===== src/rtl/fifo_pack_reader.sv =====
// Show-ahead FIFO consumer: packs PACK_RATIO words per wide beat on a valid/ready
// stream, marks burst ends with m_last, and emits zero-padded partial beats on flush.
module fifo_pack_reader #(
  parameter int DATA_WIDTH  = 16,
  parameter int PACK_RATIO  = 4,
  parameter int BURST_BEATS = 8
) (
  input  logic                             clk,
  input  logic                             rst,
  input  logic                             fifo_empty,
  input  logic [DATA_WIDTH-1:0]            fifo_dout,
  output logic                             fifo_rd_en,
  input  logic                             flush,
  output logic [DATA_WIDTH*PACK_RATIO-1:0] m_data,
  output logic [PACK_RATIO-1:0]            m_keep,
  output logic                             m_last,
  output logic                             m_valid,
  input  logic                             m_ready,
  output logic                             flush_done
);

  localparam int CW = (PACK_RATIO > 1) ? $clog2(PACK_RATIO) : 1;
  localparam int BW = (BURST_BEATS > 1) ? $clog2(BURST_BEATS) : 1;
  localparam int AW = DATA_WIDTH * (PACK_RATIO - 1);
  localparam logic [CW-1:0] LAST_WORD = CW'(PACK_RATIO - 1);
  localparam logic [BW-1:0] LAST_BEAT = BW'(BURST_BEATS - 1);

  typedef enum logic [0:0] {
    FILL  = 1'b0,
    FLUSH = 1'b1
  } state_t;

  state_t                                 state_r;
  logic [CW-1:0]                          word_cnt_r;
  logic [BW-1:0]                          beat_cnt_r;
  logic [PACK_RATIO-2:0][DATA_WIDTH-1:0]  acc_r;
  logic                                   rd_en_s;
  logic                                   final_stall_s;
  logic [PACK_RATIO-1:0]                  partial_keep_s;

  // Pop decision and keep mask for a partial beat.
  always_comb begin
    final_stall_s  = (word_cnt_r == LAST_WORD) & m_valid & ~m_ready;
    rd_en_s        = (state_r == FILL) & ~fifo_empty & ~final_stall_s & ~rst;
    partial_keep_s = {PACK_RATIO{1'b0}};
    for (int i = 0; i < PACK_RATIO; i++) begin
      partial_keep_s[i] = (i < int'(word_cnt_r));
    end
  end

  assign fifo_rd_en = rd_en_s;

  // Accumulator, counters, FILL/FLUSH state and the registered output beat.
  always_ff @(posedge clk or posedge rst) begin
    if (rst) begin
      state_r    <= FILL;
      word_cnt_r <= {CW{1'b0}};
      beat_cnt_r <= {BW{1'b0}};
      acc_r      <= {AW{1'b0}};
      m_data     <= {(DATA_WIDTH*PACK_RATIO){1'b0}};
      m_keep     <= {PACK_RATIO{1'b0}};
      m_last     <= 1'b0;
      m_valid    <= 1'b0;
      flush_done <= 1'b0;
    end else begin
      flush_done <= 1'b0;
      if (m_valid && m_ready) begin
        m_valid <= 1'b0;
      end
      case (state_r)
        FILL: begin
          if (rd_en_s) begin
            if (word_cnt_r == LAST_WORD) begin
              m_data     <= {fifo_dout, acc_r};
              m_keep     <= {PACK_RATIO{1'b1}};
              m_last     <= flush | (beat_cnt_r == LAST_BEAT);
              m_valid    <= 1'b1;
              beat_cnt_r <= (flush || (beat_cnt_r == LAST_BEAT)) ? {BW{1'b0}}
                                                                 : beat_cnt_r + BW'(1);
              word_cnt_r <= {CW{1'b0}};
              acc_r      <= {AW{1'b0}};
            end else begin
              acc_r[word_cnt_r] <= fifo_dout;
              word_cnt_r        <= word_cnt_r + CW'(1);
            end
          end
          if (flush) begin
            state_r <= FLUSH;
          end
        end
        FLUSH: begin
          if (word_cnt_r == {CW{1'b0}}) begin
            flush_done <= 1'b1;
            state_r    <= FILL;
          end else if (!m_valid || m_ready) begin
            // Unused slots are already zero because the accumulator clears per beat.
            m_data     <= {{DATA_WIDTH{1'b0}}, acc_r};
            m_keep     <= partial_keep_s;
            m_last     <= 1'b1;
            m_valid    <= 1'b1;
            beat_cnt_r <= {BW{1'b0}};
            word_cnt_r <= {CW{1'b0}};
            acc_r      <= {AW{1'b0}};
            flush_done <= 1'b1;
            state_r    <= FILL;
          end
        end
        default: begin
          state_r <= FILL;
        end
      endcase
    end
  end

endmodule


===== config.mk =====
export PLATFORM = ihp-sg13g2
export DESIGN_NAME = fifo_pack_reader
export DESIGN_NICKNAME = d
export VERILOG_FILES = /design/src/rtl/fifo_pack_reader.sv
export SDC_FILE = /design/constraint.sdc
export NUM_CORES = 1
export LEC_CHECK = 0
export BUFFER_PORTS_ARGS = -buffer_cell sg13g2_buf_2
export CORE_UTILIZATION = 38
export CTS_CLUSTER_SIZE = 4
export DETAILED_ROUTE_END_ITERATION = 10
export GPL_TIMING_DRIVEN = 0
export PLACE_DENSITY = 0.62
export REMOVE_ABC_BUFFERS = 1
export SLEW_MARGIN = 20
export SYNTH_ARGS = -nofsm -noshare
export SYNTH_HDL_FRONTEND = slang
export SYNTH_SLANG_ARGS = --single-unit

===== constraint.sdc =====
create_clock -name clk -period 3.6 [get_ports clk]
set_clock_uncertainty 0.1 [all_clocks]
set_input_delay 0.54 -clock clk [delete_from_list [all_inputs] [get_ports clk]]
set_output_delay 0.54 -clock clk [all_outputs]
set_load 0.01 [all_outputs]

# Word-level counts from Yosys, hierarchy flattened
# Index checks and enable logic that the tools add are counted.
# Widths: inputs -> output; s select.
classes:
  add_sub_neg: 2
  order_cmp: 5
  eq_ne: 6
  n_mux: 47
  n_bitwise: 11
  n_reduce_logical: 8
ops:
  columns: ["operator", "count"]
  rows:
  - ["$mux 64", 4]
  - ["$mux 48", 4]
  - ["$pmux 64 s2", 1]
  - ["$pmux 48 s2", 1]
  - ["$bwmux 48", 1]
  - ["$demux 16 s2", 1]
  - ["$mux 16", 1]
  - ["$mux 4", 4]
  - ["$mux 1", 15]
  - ["$mux 3", 5]
  - ["$mux 2", 4]
  - ["$pmux 4 s2", 1]
  - ["$ne 2x2->1 const B", 3]
  - ["$pmux 1 s2", 3]
  - ["$pmux 3 s2", 1]
  - ["$and 1x1->1", 5]
  - ["$not 1->1", 5]
  - ["$lt 1x2->1 const A", 2]
  - ["$pmux 2 s2", 1]
  - ["$reduce_and 4->1", 1]
  - ["$add 3x1->3 const B", 1]
  - ["$eq 3x3->1 const B", 1]
  - ["$lt 2x3->1 const B", 1]
  - ["$reduce_and 3->1", 1]
  - ["other kinds (10)", 12]
totals:
  reg_bits: 125
  in_bits: 21
  output_inout_bits: 72
  wordCells: 90

# Depth between registers and ports, before layout
# Gate-level depths: netlist (run 1).
depth:
  depth_word: 8
  ltp_mapped: 7

# Worst setup path after synthesis (run 1)
# OpenSTA, ideal clock, no wires.
synth_path:
  path_type: "in2out"
  from: "input m_ready"
  to: "output fifo_rd_en"
  arrival_ns: 0.943
  required_ns: 2.960
  slack_ns: 2.017
  stages: 3
  n_path_buf: 0
  path_cell_list: "nor2b_1 -> and3_1 -> nor3_1"
synth_via:
  elab_chain_len: 5
synth_lines:
  columns: ["item", "line", "source"]
  rows:
  - ["start, declared", "18", "input logic m_ready,"]
  - ["$not 1->1", "43", "final_stall_s = (word_cnt_r == LAST_WORD) & m_valid & ~m_ready;"]
  - ["$and 1x1->1", "43", null]
  - ["$not 1->1", "44", "rd_en_s = (state_r == FILL) & ~fifo_empty & ~final_stall_s & ~rst;"]
  - ["$and 1x1->1 (2 in a row)", "44", null]
  - ["end, declared", "12", "output logic fifo_rd_en,"]
# No other way between the ends.

# Worst setup path after layout (run 1)
layout_path:
  from: "register word_cnt_r[0]"
  to: "register m_data[47]"
layout_via:
  elab_chain_len: 8
  word_cells_on_any_way: 11
  cone_classes: "eq/ne: 4; bitwise: 5; reduce/logical: 2"
layout_lines:
  columns: ["item", "line", "source"]
  rows:
  - ["start, declared", "34", "logic [CW-1:0] word_cnt_r;"]
  - ["start signal, assigned", "57", "word_cnt_r <= {CW{1'b0}};"]
  - ["start signal, assigned", "80", "word_cnt_r <= {CW{1'b0}};"]
  - ["start signal, assigned", "84", "word_cnt_r <= word_cnt_r + CW'(1);"]
  - ["$eq 2x2->1", "43, 73", null]
  - ["$and 1x1->1 (2 in a row)", "43", null]
  - ["$not 1->1", "44", null]
  - ["$and 1x1->1 (2 in a row)", "44", null]
  - ["$ne 2x2->1 (no source line)", null, null]
  - ["$reduce_and 4->1 (no source line) (*)", null, null]
  - ["end signal, assigned", "60", "m_data <= {(DATA_WIDTH*PACK_RATIO){1'b0}};"]
  - ["end signal, assigned", "74", "m_data <= {fifo_dout, acc_r};"]
  - ["end signal, assigned", "97", "m_data <= {{DATA_WIDTH{1'b0}}, acc_r};"]
  - ["end, declared", "14", "output logic [DATA_WIDTH*PACK_RATIO-1:0] m_data,"]
# Mark *: on every way between the ends. The rest lies on a longest branch, timed or not.
# A chain may end at the register's enable or synchronous reset.

==> flow_metrics.env, run 1 <==
export IMPL_slew_headroom_pct=85.6
export IMPL_synth_distinct_cells=26
export IMPL_nets=659
export IMPL_portBuffers=92
export IMPL_p_int_w=0.00445
export IMPL_htree_levels=5
export IMPL_startpoint="word_cnt_r[0]"
export IMPL_core_area_sq_mm=0.0243
export IMPL_critPathRequiredTime_ps=3740
export IMPL_fin_util_pct=49.1
export IMPL_grt_pass1_wl_microns=31900
export IMPL_cts_hold_fix_buffers=0
export IMPL_rrSetupSlack_ps=1310
export IMPL_num_antenna_cells=0
export IMPL_drv_fanout=1
export IMPL_hpwl_microns=15600
export IMPL_track_usage_pct=7.91
export IMPL_maxCapViolations=0
export IMPL_vias_per_cell=6.22
export IMPL_cts_buffer_depth=3
export IMPL_grt_max_degree=17
export IMPL_max_stage_delay_ps=290
export IMPL_fin_crit_sh_pct=63.6
export IMPL_cts_resized=0
export IMPL_crit_top_cell="buf_1"
export IMPL_area_growth_pct=27.2
export IMPL_power_w=0.00574
export IMPL_antenna_found_initial=0
export IMPL_cts_setup_buffers=0
export IMPL_root_buffer="buf_8"
export IMPL_cp_data_arrival_time_ps=2430
export IMPL_clk_pin_slew_ps=20
export IMPL_rsz0062_at_grt="false"
export IMPL_path_cells="buf_1 -> buf_1 -> or2_1 -> a22oi_1 -> nor2_2 -> buf_1 -> buf_1 -> buf_1 -> buf_1 -> mux2_1"
export IMPL_crit_fanout=8
export IMPL_drc=0
export IMPL_clkLatencyLatePin_ps=370
export IMPL_seqPwrFrac_pct=48.4
export IMPL_placementRows=41
export IMPL_rr_startpoint="word_cnt_r[0]"
export IMPL_dieWidth_microns=192
export IMPL_path_class="flip-flop to flip-flop"
export IMPL_cts_tree="done"
export IMPL_grt_pass1_vias=4168
export IMPL_ys_seq_elements=125
export IMPL_tap_cells=0
export IMPL_cp_start_kind="flip-flop"
export IMPL_p_comb_share_pct=19.4
export IMPL_highest_layer="Metal4"
export IMPL_fin_crit_ps=2290
export IMPL_die_area_sq_mm=0.0369
export IMPL_drt_initial_drc_count=188
export IMPL_io_pins=93
export IMPL_vias=3975
export IMPL_regToRegEndpoint="m_data[47]"
export IMPL_wl_microns=21100
export IMPL_wl_metal3_microns=10100
export IMPL_clock_sinks=125
export IMPL_status="finished, violations left"
export IMPL_rr_worst_depth=10
export IMPL_final_setup_viol_count=0
export IMPL_post_drt_wl_per_cell_microns=33.0
export IMPL_die_h_microns=192
export IMPL_timing_setup_tns_ps=0
export IMPL_critPathSlowestCell="buf_1"
export IMPL_switching_share_pct=22.5
export IMPL_violations="fanout limit"
export IMPL_vdd_drop_max_v=0.00961
export IMPL_final_max_slew_violation_count=0
export IMPL_detail_route_antenna_nets=0
export IMPL_cp_end_kind="flip-flop"
export IMPL_yosysWarnings=1
export IMPL_endpoint="m_data[47]"
export IMPL_hold_path_class="flip-flop to flip-flop"
export IMPL_p_leak_nw=861
export IMPL_post_route_cells_drive_above_1_share_pct=22.4
export IMPL_hold_viol_final=0
export IMPL_syn_cell_area_sq_mm=0.00937
export IMPL_syn_area_per_cell_sq_um=20.4
export IMPL_worst_pin_slew_ps=362
export IMPL_netlist_instances=460
export IMPL_gr_total_overflow=0
export IMPL_metal4WireLength_microns=485
export IMPL_drt_metal2_wl_microns=10500
export IMPL_switchingPower_w=0.00129
export IMPL_p_clk_share_pct=32.2
export IMPL_fillerInstances=1339
export IMPL_cts_buffers=49
export IMPL_fmax_ghz=0.437
export IMPL_start_util_pct=38.6
export IMPL_globalplace_congestion=0.501
export IMPL_dr_pass1_iters=4
export IMPL_seq_area_frac_synth_pct=65.4
export IMPL_power_density_mw_per_mm2=482
state kept, by name (all words and copies together) (netlist names):
signal and count:
state_r 1, m_last 1, m_data 64, beat_cnt_r 3
word_cnt_r 2, m_valid 1, acc_r 48, m_keep 4
flush_done 1
how the worst min path moves through the flow:
| stage | from | to | slack (ps) | cells after the start |
|---|---|---|---|---|
| 3_5_place_dp | m_keep[0] | m_keep[0] | 180 | 1 |
| 5_1_grt | m_keep[0] | m_keep[0] | 200 | 1 |
| 6_report | m_keep[0] | m_keep[0] | 180 | 1 |
| 3_3_place_gp | m_keep[0] | m_keep[0] | 180 | 1 |
| 4_1_cts | m_keep[0] | m_keep[0] | 190 | 1 |
| 2_1_floorplan | acc_r[0] | acc_r[0] | 170 | 2 |
layer usage:
| layer | track usage (%) | vias to the layer above |
|---|---|---|
| Metal1 | - | 2000 |
| Metal2 | 18.5 | 1903 |
| Metal3 | 13.4 | 72 |
| Metal4 | 0.255 | 0 |
| Metal5 | 0 | - |
through the flow:
stage / cells / hold slack [ps] / instance area [sq um] / setup slack, ps
6_report: 639 / 183 / 11900 / 1310
5_1_grt: 639 / 201 / 11900 / 1140
4_1_cts: 639 / 186 / 11900 / 1310
3_5_place_dp: 587 / 180 / 10400 / 1040
3_3_place_gp: 526 / 175 / 9950 / -285
2_1_floorplan: 434 / 172 / 9120 / 613
synth_stat cells, drive strengths merged:
cell,instances,area (sq um)
buf,26,252
nor4,1,10.9
and4,1,14.5
a22oi,2,21.7
nand2,124,900
xor2,1,14.5
or2,2,18.1
and2,3,27.2
nor2,8,65.3
a21oi,3,27.2
inv,20,109
o21ai,74,671
xnor2,1,14.5
nand3,5,45.4
dfrbpq,125,6120
and3,2,25.4
nand2b,3,27.2
a21o,2,25.4
mux2,50,907
nand3b,1,12.7
nor2b,3,27.2
nor3,3,27.2
placed cells by master, fill, tap and decap left out, types with 5 or more instances in the layout:
cell	synthesis	layout
buf_1	8	61
buf_16	0	16
buf_2	14	92
buf_8	1	33
dfrbpq_1	125	125
inv_1	20	23
mux2_1	50	50
nand2_1	124	124
nand3_1	5	5
nor2_1	6	6
o21ai_1	74	74
layout make-up:
type                            instances  area (sq um)  area share [%]
Multi-Input combinational cell        289          2880            24.2
Clock buffer                           49          1500            12.6
Timing Repair Buffer                  153          1280            10.7
Inverter                               20           109           0.914
Clock inverter                          3          16.3           0.137
Sequential cell                       125          6120            51.4
kinds of logic after synthesis:
kind of cell | count (synthesis) | share of synthesized area [%]
multiplexers | 50 | 9.68
XOR/XNOR | 2 | 0.310
flip-flops | 125 | 65.4
AO/OA/AOI/OAI | 81 | 7.96
AND/OR/NAND/NOR | 156 | 12.8
buffers and inverters | 46 | 3.85
power groups by stage:
| stage | logic, W | clock network [W] | registers (W) |
|---|---|---|---|
| floorplan | 0.000583 | 0 | 0.00284 |
| global placement | 0.00104 | 0 | 0.00283 |
| detailed placement | 0.00112 | 0 | 0.00280 |
| CTS | 0.00113 | 0.00186 | 0.00279 |
| global route | 0.00123 | 0.00193 | 0.00283 |
| finish | 0.00111 | 0.00185 | 0.00278 |
worst max-delay path: cells and delay by family, from the launching register on:
family | cells | cell delay [ps]
compound gates | 1 | 150
buf+inv | 6 | 1320
flops | 1 | 170
mux | 1 | 220
simple gates | 2 | 230
Power figures use the tool's default switching activity.
==> run 2: changes to the inputs <==
- ABC_AREA: unset -> 1
- PLACE_DENSITY: 0.62 -> 0.61
- clock period: 3.6 -> 2.35 ns (I/O delays scaled with it)
==> flow_metrics.env, run 2 <==
export IMPL_status="finished, violations left"
export IMPL_violations="fanout limit"
export IMPL_ys_seq_elements=125
export IMPL_cp_top_family="buffers and inverters"
export IMPL_synthTopCellsByArea="dfrbpq_1 58%, nand2_1 17%, nand3_1 9.1%, buf_8 4.5%, nand2_2 4.0%"
export IMPL_largest_register="m_data"
export IMPL_fmax_ghz=0.469
export IMPL_fin_crit_ps=2130
export IMPL_core_area_sq_mm=0.0270
export IMPL_placementRows=43
export IMPL_htree_levels=5
export IMPL_root_buffer="buf_8"
export IMPL_reg_largest_list="m_data x64, acc_r x48, m_keep x4"
export IMPL_syn_cell_area_sq_mm=0.0105
export IMPL_yosys_cell_count_top_type="nand2_1"
export IMPL_rsz0062_at_grt="false"
export IMPL_io_pins=93
export IMPL_portBuffers=92
export IMPL_wl_microns=23500
export IMPL_dr_pass1_iters=4
export IMPL_syn_area_per_cell_sq_um=16.6
export IMPL_hpwl_microns=18100
export IMPL_timing_setup_tns_ps=0
export IMPL_cts_buffer_depth=3
export IMPL_slew_headroom_pct=89.6
export IMPL_crit_fanout=8
export IMPL_die_area_sq_mm=0.0406
export IMPL_fin_crit_sh_pct=90.7
export IMPL_path_cells="inv_2 -> nand2_2 -> buf_4 -> nand3_1 -> nand2_2 -> buf_1 -> buf_1 -> buf_2 -> nand2_2 -> buf_1 -> buf_1 -> nand2_1 -> nand2_1"
export IMPL_stdcell_area_sq_mm=0.0129
export IMPL_final_setup_viol_count=0
export IMPL_num_antenna_cells=0
export IMPL_clock_sinks=125
export IMPL_grt_pass1_vias=5109
export IMPL_hold_viol_final=0
export IMPL_critPathSlowestCell="dfrbpq_1"
export IMPL_max_stage_delay_ps=260
export IMPL_cp_buffers_inverters=7
export IMPL_critPathRequiredTime_ps=2500
export IMPL_hold_depth=3
export IMPL_largest_register_ffs=64
export IMPL_track_usage_pct=7.98
export IMPL_vias=4834
export IMPL_cts_buffers=49
export IMPL_metal4WireLength_microns=547
export IMPL_netlist_instances=636
export IMPL_clk_pin_slew_ps=30
export IMPL_cts_hold_fix_buffers=0
export IMPL_synth_distinct_cells=18
export IMPL_gr_total_overflow=0
export IMPL_cp_start_kind="flip-flop"
export IMPL_ys_flop_type="dfrbpq_1"
export IMPL_drv_fanout=1
export IMPL_grtUsagemetal3_pct=12.9
export IMPL_synth_top_area_share_pct=58.1
export IMPL_clkLatencyLatePin_ps=360
export IMPL_rr_startpoint="word_cnt_r[1]"
export IMPL_wl_metal3_microns=10700
export IMPL_hold_start="fifo_dout[3]"
export IMPL_post_drt_wl_per_cell_microns=28.3
export IMPL_worst_pin_slew_ps=260
export IMPL_multi_input_area_sq_mm=0.00370
export IMPL_busiest_layer="Metal2"
export IMPL_mostFrequentLayoutCells="250 x nand2_1, 125 x dfrbpq_1, 106 x nand3_1"
export IMPL_postPlaceCellArea_sq_mm=0.0114
export IMPL_rr_worst_depth=13
export IMPL_tap_cells=0
export IMPL_antenna_found_initial=0
export IMPL_rrSetupSlack_ps=220
export IMPL_cp_data_arrival_time_ps=2290
export IMPL_maxCapViolations=0
export IMPL_vdd_drop_max_v=0.00963
export IMPL_use_metal4_pct=0
export IMPL_drt_initial_drc_count=233
export IMPL_regToRegEndpoint="acc_r[47]"
export IMPL_path_class="flip-flop to flip-flop"
export IMPL_globalplace_congestion=0.508
export IMPL_dp_cells=779
export IMPL_seqCellArea_sq_mm=0.00612
export IMPL_instances_no_fill=831
export IMPL_post_route_cells_drive_above_1_share_pct=23.3
export IMPL_grt_util_metal2_pct=19.7
export IMPL_seq_area_frac_synth_pct=58.1
export IMPL_yosysWarnings=1
export IMPL_hold_path_class="input pin to flip-flop"
export IMPL_grt_max_degree=17
export IMPL_detail_route_antenna_nets=0
export IMPL_crit_top_cell="buf_1"
export IMPL_synthTopCellsByCount="250 x nand2_1, 125 x dfrbpq_1, 106 x nand3_1"
export IMPL_grt_pass1_wl_microns=36200
export IMPL_hold_end="m_data[51]"
export IMPL_start_util_pct=39.0
export IMPL_fillerInstances=1623
export IMPL_final_max_slew_violation_count=0
export IMPL_p_leak_nw=953
export IMPL_mostFrequentLayoutCell="nand2_1"
export IMPL_area_growth_pct=22.7
export IMPL_dieWidth_microns=202
export IMPL_cts_tree="done"
export IMPL_synth_top_area_cell="dfrbpq_1"
export IMPL_cp_end_kind="flip-flop"
export IMPL_drt_metal2_wl_microns=12300
export IMPL_vias_per_cell=5.82
export IMPL_power_density_mw_per_mm2=738
export IMPL_nets=851
export IMPL_drc=0
export IMPL_die_h_microns=202
run 2: layout make-up:
type,instances,share of cell area [%]
flip-flops and latches,125,47.4
inverters,10,0.491
repair buffers,184,11.8
clock inverters,3,0.126
multi-input cells,460,28.6
clock buffers,49,11.6
run 2: how the worst max path moves through the flow:
stage	from	to	slack (ps)	cells past startpoint
2_1_floorplan	rst	acc_r[0]	-450	1
3_3_place_gp	word_cnt_r[1]	m_data[33]	-1740	7
3_5_place_dp	word_cnt_r[1]	m_data[10]	-190	15
4_1_cts	word_cnt_r[1]	acc_r[15]	9	12
5_1_grt	state_r	m_data[29]	30	13
6_report	word_cnt_r[1]	acc_r[47]	220	13
run 2: through the flow:
step	hold WS (ps)	setup WS (ps)	utilization (%)	total power, W
detailed placement	177	-192	42.2	0.00675
global placement	173	-1740	39.7	0.00637
floorplan	166	-449	-	0.00549
global route	28.0	32.8	47.9	0.0101
finish	68.5	217	47.9	0.00955
CTS	54.1	8.76	47.9	0.00959
run 2: metal layers:
layer | share of wire, % | vias up
Metal1 | - | 2511
Metal2 | 52 | 2247
Metal3 | 45 | 74
Metal4 | 2.3 | 2
Metal5 | 0.030 | -
run 2: repair_timing:
item / in CTS / in global routing
endpoints found under the setup margin: 60 / 39
pin swaps: 0 / 1
setup buffers: 0 / 1
resized for setup: 6 / 3
gates cloned: 0 / 0
run 2: power by group:
| group | switching [W] | internal, W | total, W |
|---|---|---|---|
| logic | 0.00157 | 0.000784 | 0.00236 |
| registers | 0.000305 | 0.00406 | 0.00436 |
| clock network | 0.000807 | 0.00202 | 0.00282 |
| total | 0.00269 | 0.00686 | 0.00955 |
run 2: kinds of logic (layout without fill, tap and decap cells):
logic type / Yosys count / count (layout) / synth area share, %
AND/OR/NAND/NOR: 455 / 455 / 34.7
buffers and inverters: 51 / 246 / 6.80
flip-flops: 125 / 125 / 58.1
AO/OA/AOI/OAI: 5 / 5 / 0.430
run 2: worst reg2reg max path, delay by kind of cell (launching register included):
| kind | cells | stage delay [ps] |
|---|---|---|
| buf+inv | 7 | 1180 |
| simple gates | 6 | 490 |
| flops | 1 | 260 |
==> run 3: changes to the inputs <==
--- a/config.mk
+++ b/config.mk
@@ -6,5 +6,4 @@
 export NUM_CORES = 1
 export LEC_CHECK = 0
-export ABC_AREA = 1
 export BUFFER_PORTS_ARGS = -buffer_cell sg13g2_buf_2
 export CORE_UTILIZATION = 38
@@ -12,5 +11,5 @@
 export DETAILED_ROUTE_END_ITERATION = 10
 export GPL_TIMING_DRIVEN = 0
-export PLACE_DENSITY = 0.61
+export PLACE_DENSITY = 0.62
 export REMOVE_ABC_BUFFERS = 1
 export SLEW_MARGIN = 20
==> constraint.sdc (replaced) <==
create_clock -name clk -period 2.35 [get_ports clk]
set_clock_uncertainty 0.1 [all_clocks]
set_input_delay 0.1175 -clock clk [delete_from_list [all_inputs] [get_ports clk]]
set_output_delay 0.1175 -clock clk [all_outputs]
set_load 0.01 [all_outputs]
==> flow_metrics.env, run 3 (same netlist as run 1, synthesis figures left out) <==
export IMPL_start_util_pct=38.6
export IMPL_htree_levels=5
export IMPL_largest_register_ffs=64
export IMPL_rsz0062_at_grt="false"
export IMPL_core_area_sq_mm=0.0243
export IMPL_portBuffers=92
export IMPL_final_max_slew_violation_count=0
export IMPL_antenna_found_initial=0
export IMPL_drv_fanout=1
export IMPL_clkLatencyLatePin_ps=370
export IMPL_p_leak_nw=847
export IMPL_drt_initial_drc_count=193
export IMPL_hold_viol_final=0
export IMPL_detail_route_antenna_nets=0
export IMPL_area_growth_pct=30.7
export IMPL_critPathRequiredTime_ps=2490
export IMPL_placementRows=41
export IMPL_fin_util_pct=50.5
export IMPL_mostFrequentLayoutCell="dfrbpq_1"
export IMPL_postPlaceCellArea_sq_mm=0.0104
export IMPL_violations="fanout limit"
export IMPL_status="finished, violations left"
export IMPL_track_usage_pct=7.97
export IMPL_cts_tree="done"
export IMPL_post_drt_wl_per_cell_microns=32.1
export IMPL_cp_end_kind="flip-flop"
export IMPL_fmax_ghz=0.474
export IMPL_largest_register="m_data"
export IMPL_cp_start_kind="flip-flop"
export IMPL_gr_total_overflow=0
export IMPL_cts_setup_buffers=0
export IMPL_die_h_microns=192
export IMPL_instances_no_fill=659
export IMPL_vias=3999
export IMPL_die_area_sq_mm=0.0369
export IMPL_final_setup_viol_count=0
export IMPL_globalplace_congestion=0.501
export IMPL_wl_microns=21200
export IMPL_rr_worst_depth=10
export IMPL_hpwl_microns=15600
export IMPL_tap_cells=0
export IMPL_clock_sinks=125
export IMPL_worst_pin_slew_ps=362
export IMPL_fillerInstances=1321
export IMPL_setup_ws_ps=241
export IMPL_vias_per_cell=6.07
export IMPL_vdd_drop_max_v=0.0147
export IMPL_io_pins=93
export IMPL_dp_cells=587
export IMPL_maxCapViolations=0
export IMPL_stdcell_area_sq_mm=0.0122
export IMPL_fin_crit_ps=2110
export IMPL_mostFrequentLayoutCells="125 x dfrbpq_1, 124 x nand2_1, 94 x buf_2"
export IMPL_reg_largest_list="m_data x64, acc_r x48, m_keep x4"
export IMPL_crit_fanout=8
export IMPL_cts_buffers=49
export IMPL_dr_pass1_iters=4
export IMPL_hold_depth=1
export IMPL_nets=679
export IMPL_hold_ws_ps=182
export IMPL_grt_max_degree=17
export IMPL_root_buffer="buf_8"
export IMPL_cp_data_arrival_time_ps=2250
export IMPL_fin_crit_sh_pct=89.7
export IMPL_clk_pin_slew_ps=20
export IMPL_grt_pass1_wl_microns=32200
export IMPL_cts_buffer_depth=3
export IMPL_place_ws_ps=79.3
export IMPL_slew_headroom_pct=85.5
export IMPL_drc=0
export IMPL_dieWidth_microns=192
export IMPL_path_class="flip-flop to flip-flop"
export IMPL_grt_pass1_vias=4251
export IMPL_post_route_cells_drive_above_1_share_pct=22.0
export IMPL_num_antenna_cells=0
export IMPL_power_density_mw_per_mm2=720
export IMPL_hold_path_class="flip-flop to flip-flop"
[run 3: path summary, 6_finish.rpt]
check | slack [ps] | start | endpoint
worst max-delay path | 240 | word_cnt_r[0] | m_data[47]
min in group asynchronous | 620 | rst | acc_r[32]
max in group asynchronous | 940 | rst | acc_r[31]
worst min-delay path | 180 | m_keep[0] | m_keep[0]
worst min register to register | 180 | m_keep[0] | m_keep[0]
worst max register to register | 240 | word_cnt_r[0] | m_data[47]
[run 3: stage by stage]
step	power [W]	setup TNS [ps]
5_1_grt	0.00920	0
6_report	0.00882	0
3_3_place_gp	0.00592	-145920
3_5_place_dp	0.00601	0
2_1_floorplan	0.00524	-26780
4_1_cts	0.00887	0
[run 3: routing by layer]
metal	up-vias	track usage (%)	routed length, microns
Metal1	2039	-	-
Metal2	1909	18.8	10800
Metal3	51	13.4	10000
Metal4	0	0.194	397
Metal5	-	0	0
[run 3: repair_timing]
action                                 in CTS  in global routing
gates resized for setup                     0                  2
hold buffers                               20                  0
setup endpoints to repair                   0                  7
endpoints found under the hold margin      72                  0
[run 3: where the power goes]
| part | internal, W | switching (W) |
|---|---|---|
| logic | 0.000806 | 0.000925 |
| clock network | 0.00202 | 0.000810 |
| registers | 0.00401 | 0.000251 |
[run 3: layout make-up]
class                           instances  area [sq um]  area share (%)
Timing Repair Buffer                  173          1610            13.1
Clock buffer                           49          1500            12.3
Clock inverter                          3          16.3           0.133
Inverter                               20           109           0.889
Multi-Input combinational cell        289          2880            23.5
Sequential cell                       125          6120            50.0
[run 3: worst max-delay path: stages (launching register included)]
cell	delay, ps
dfrbpq_1	170
buf_1	170
buf_1	190
or2_1	130
a22oi_1	150
nor2_2	90
buf_1	190
buf_1	210
buf_2	200
buf_2	190
mux2_1	190
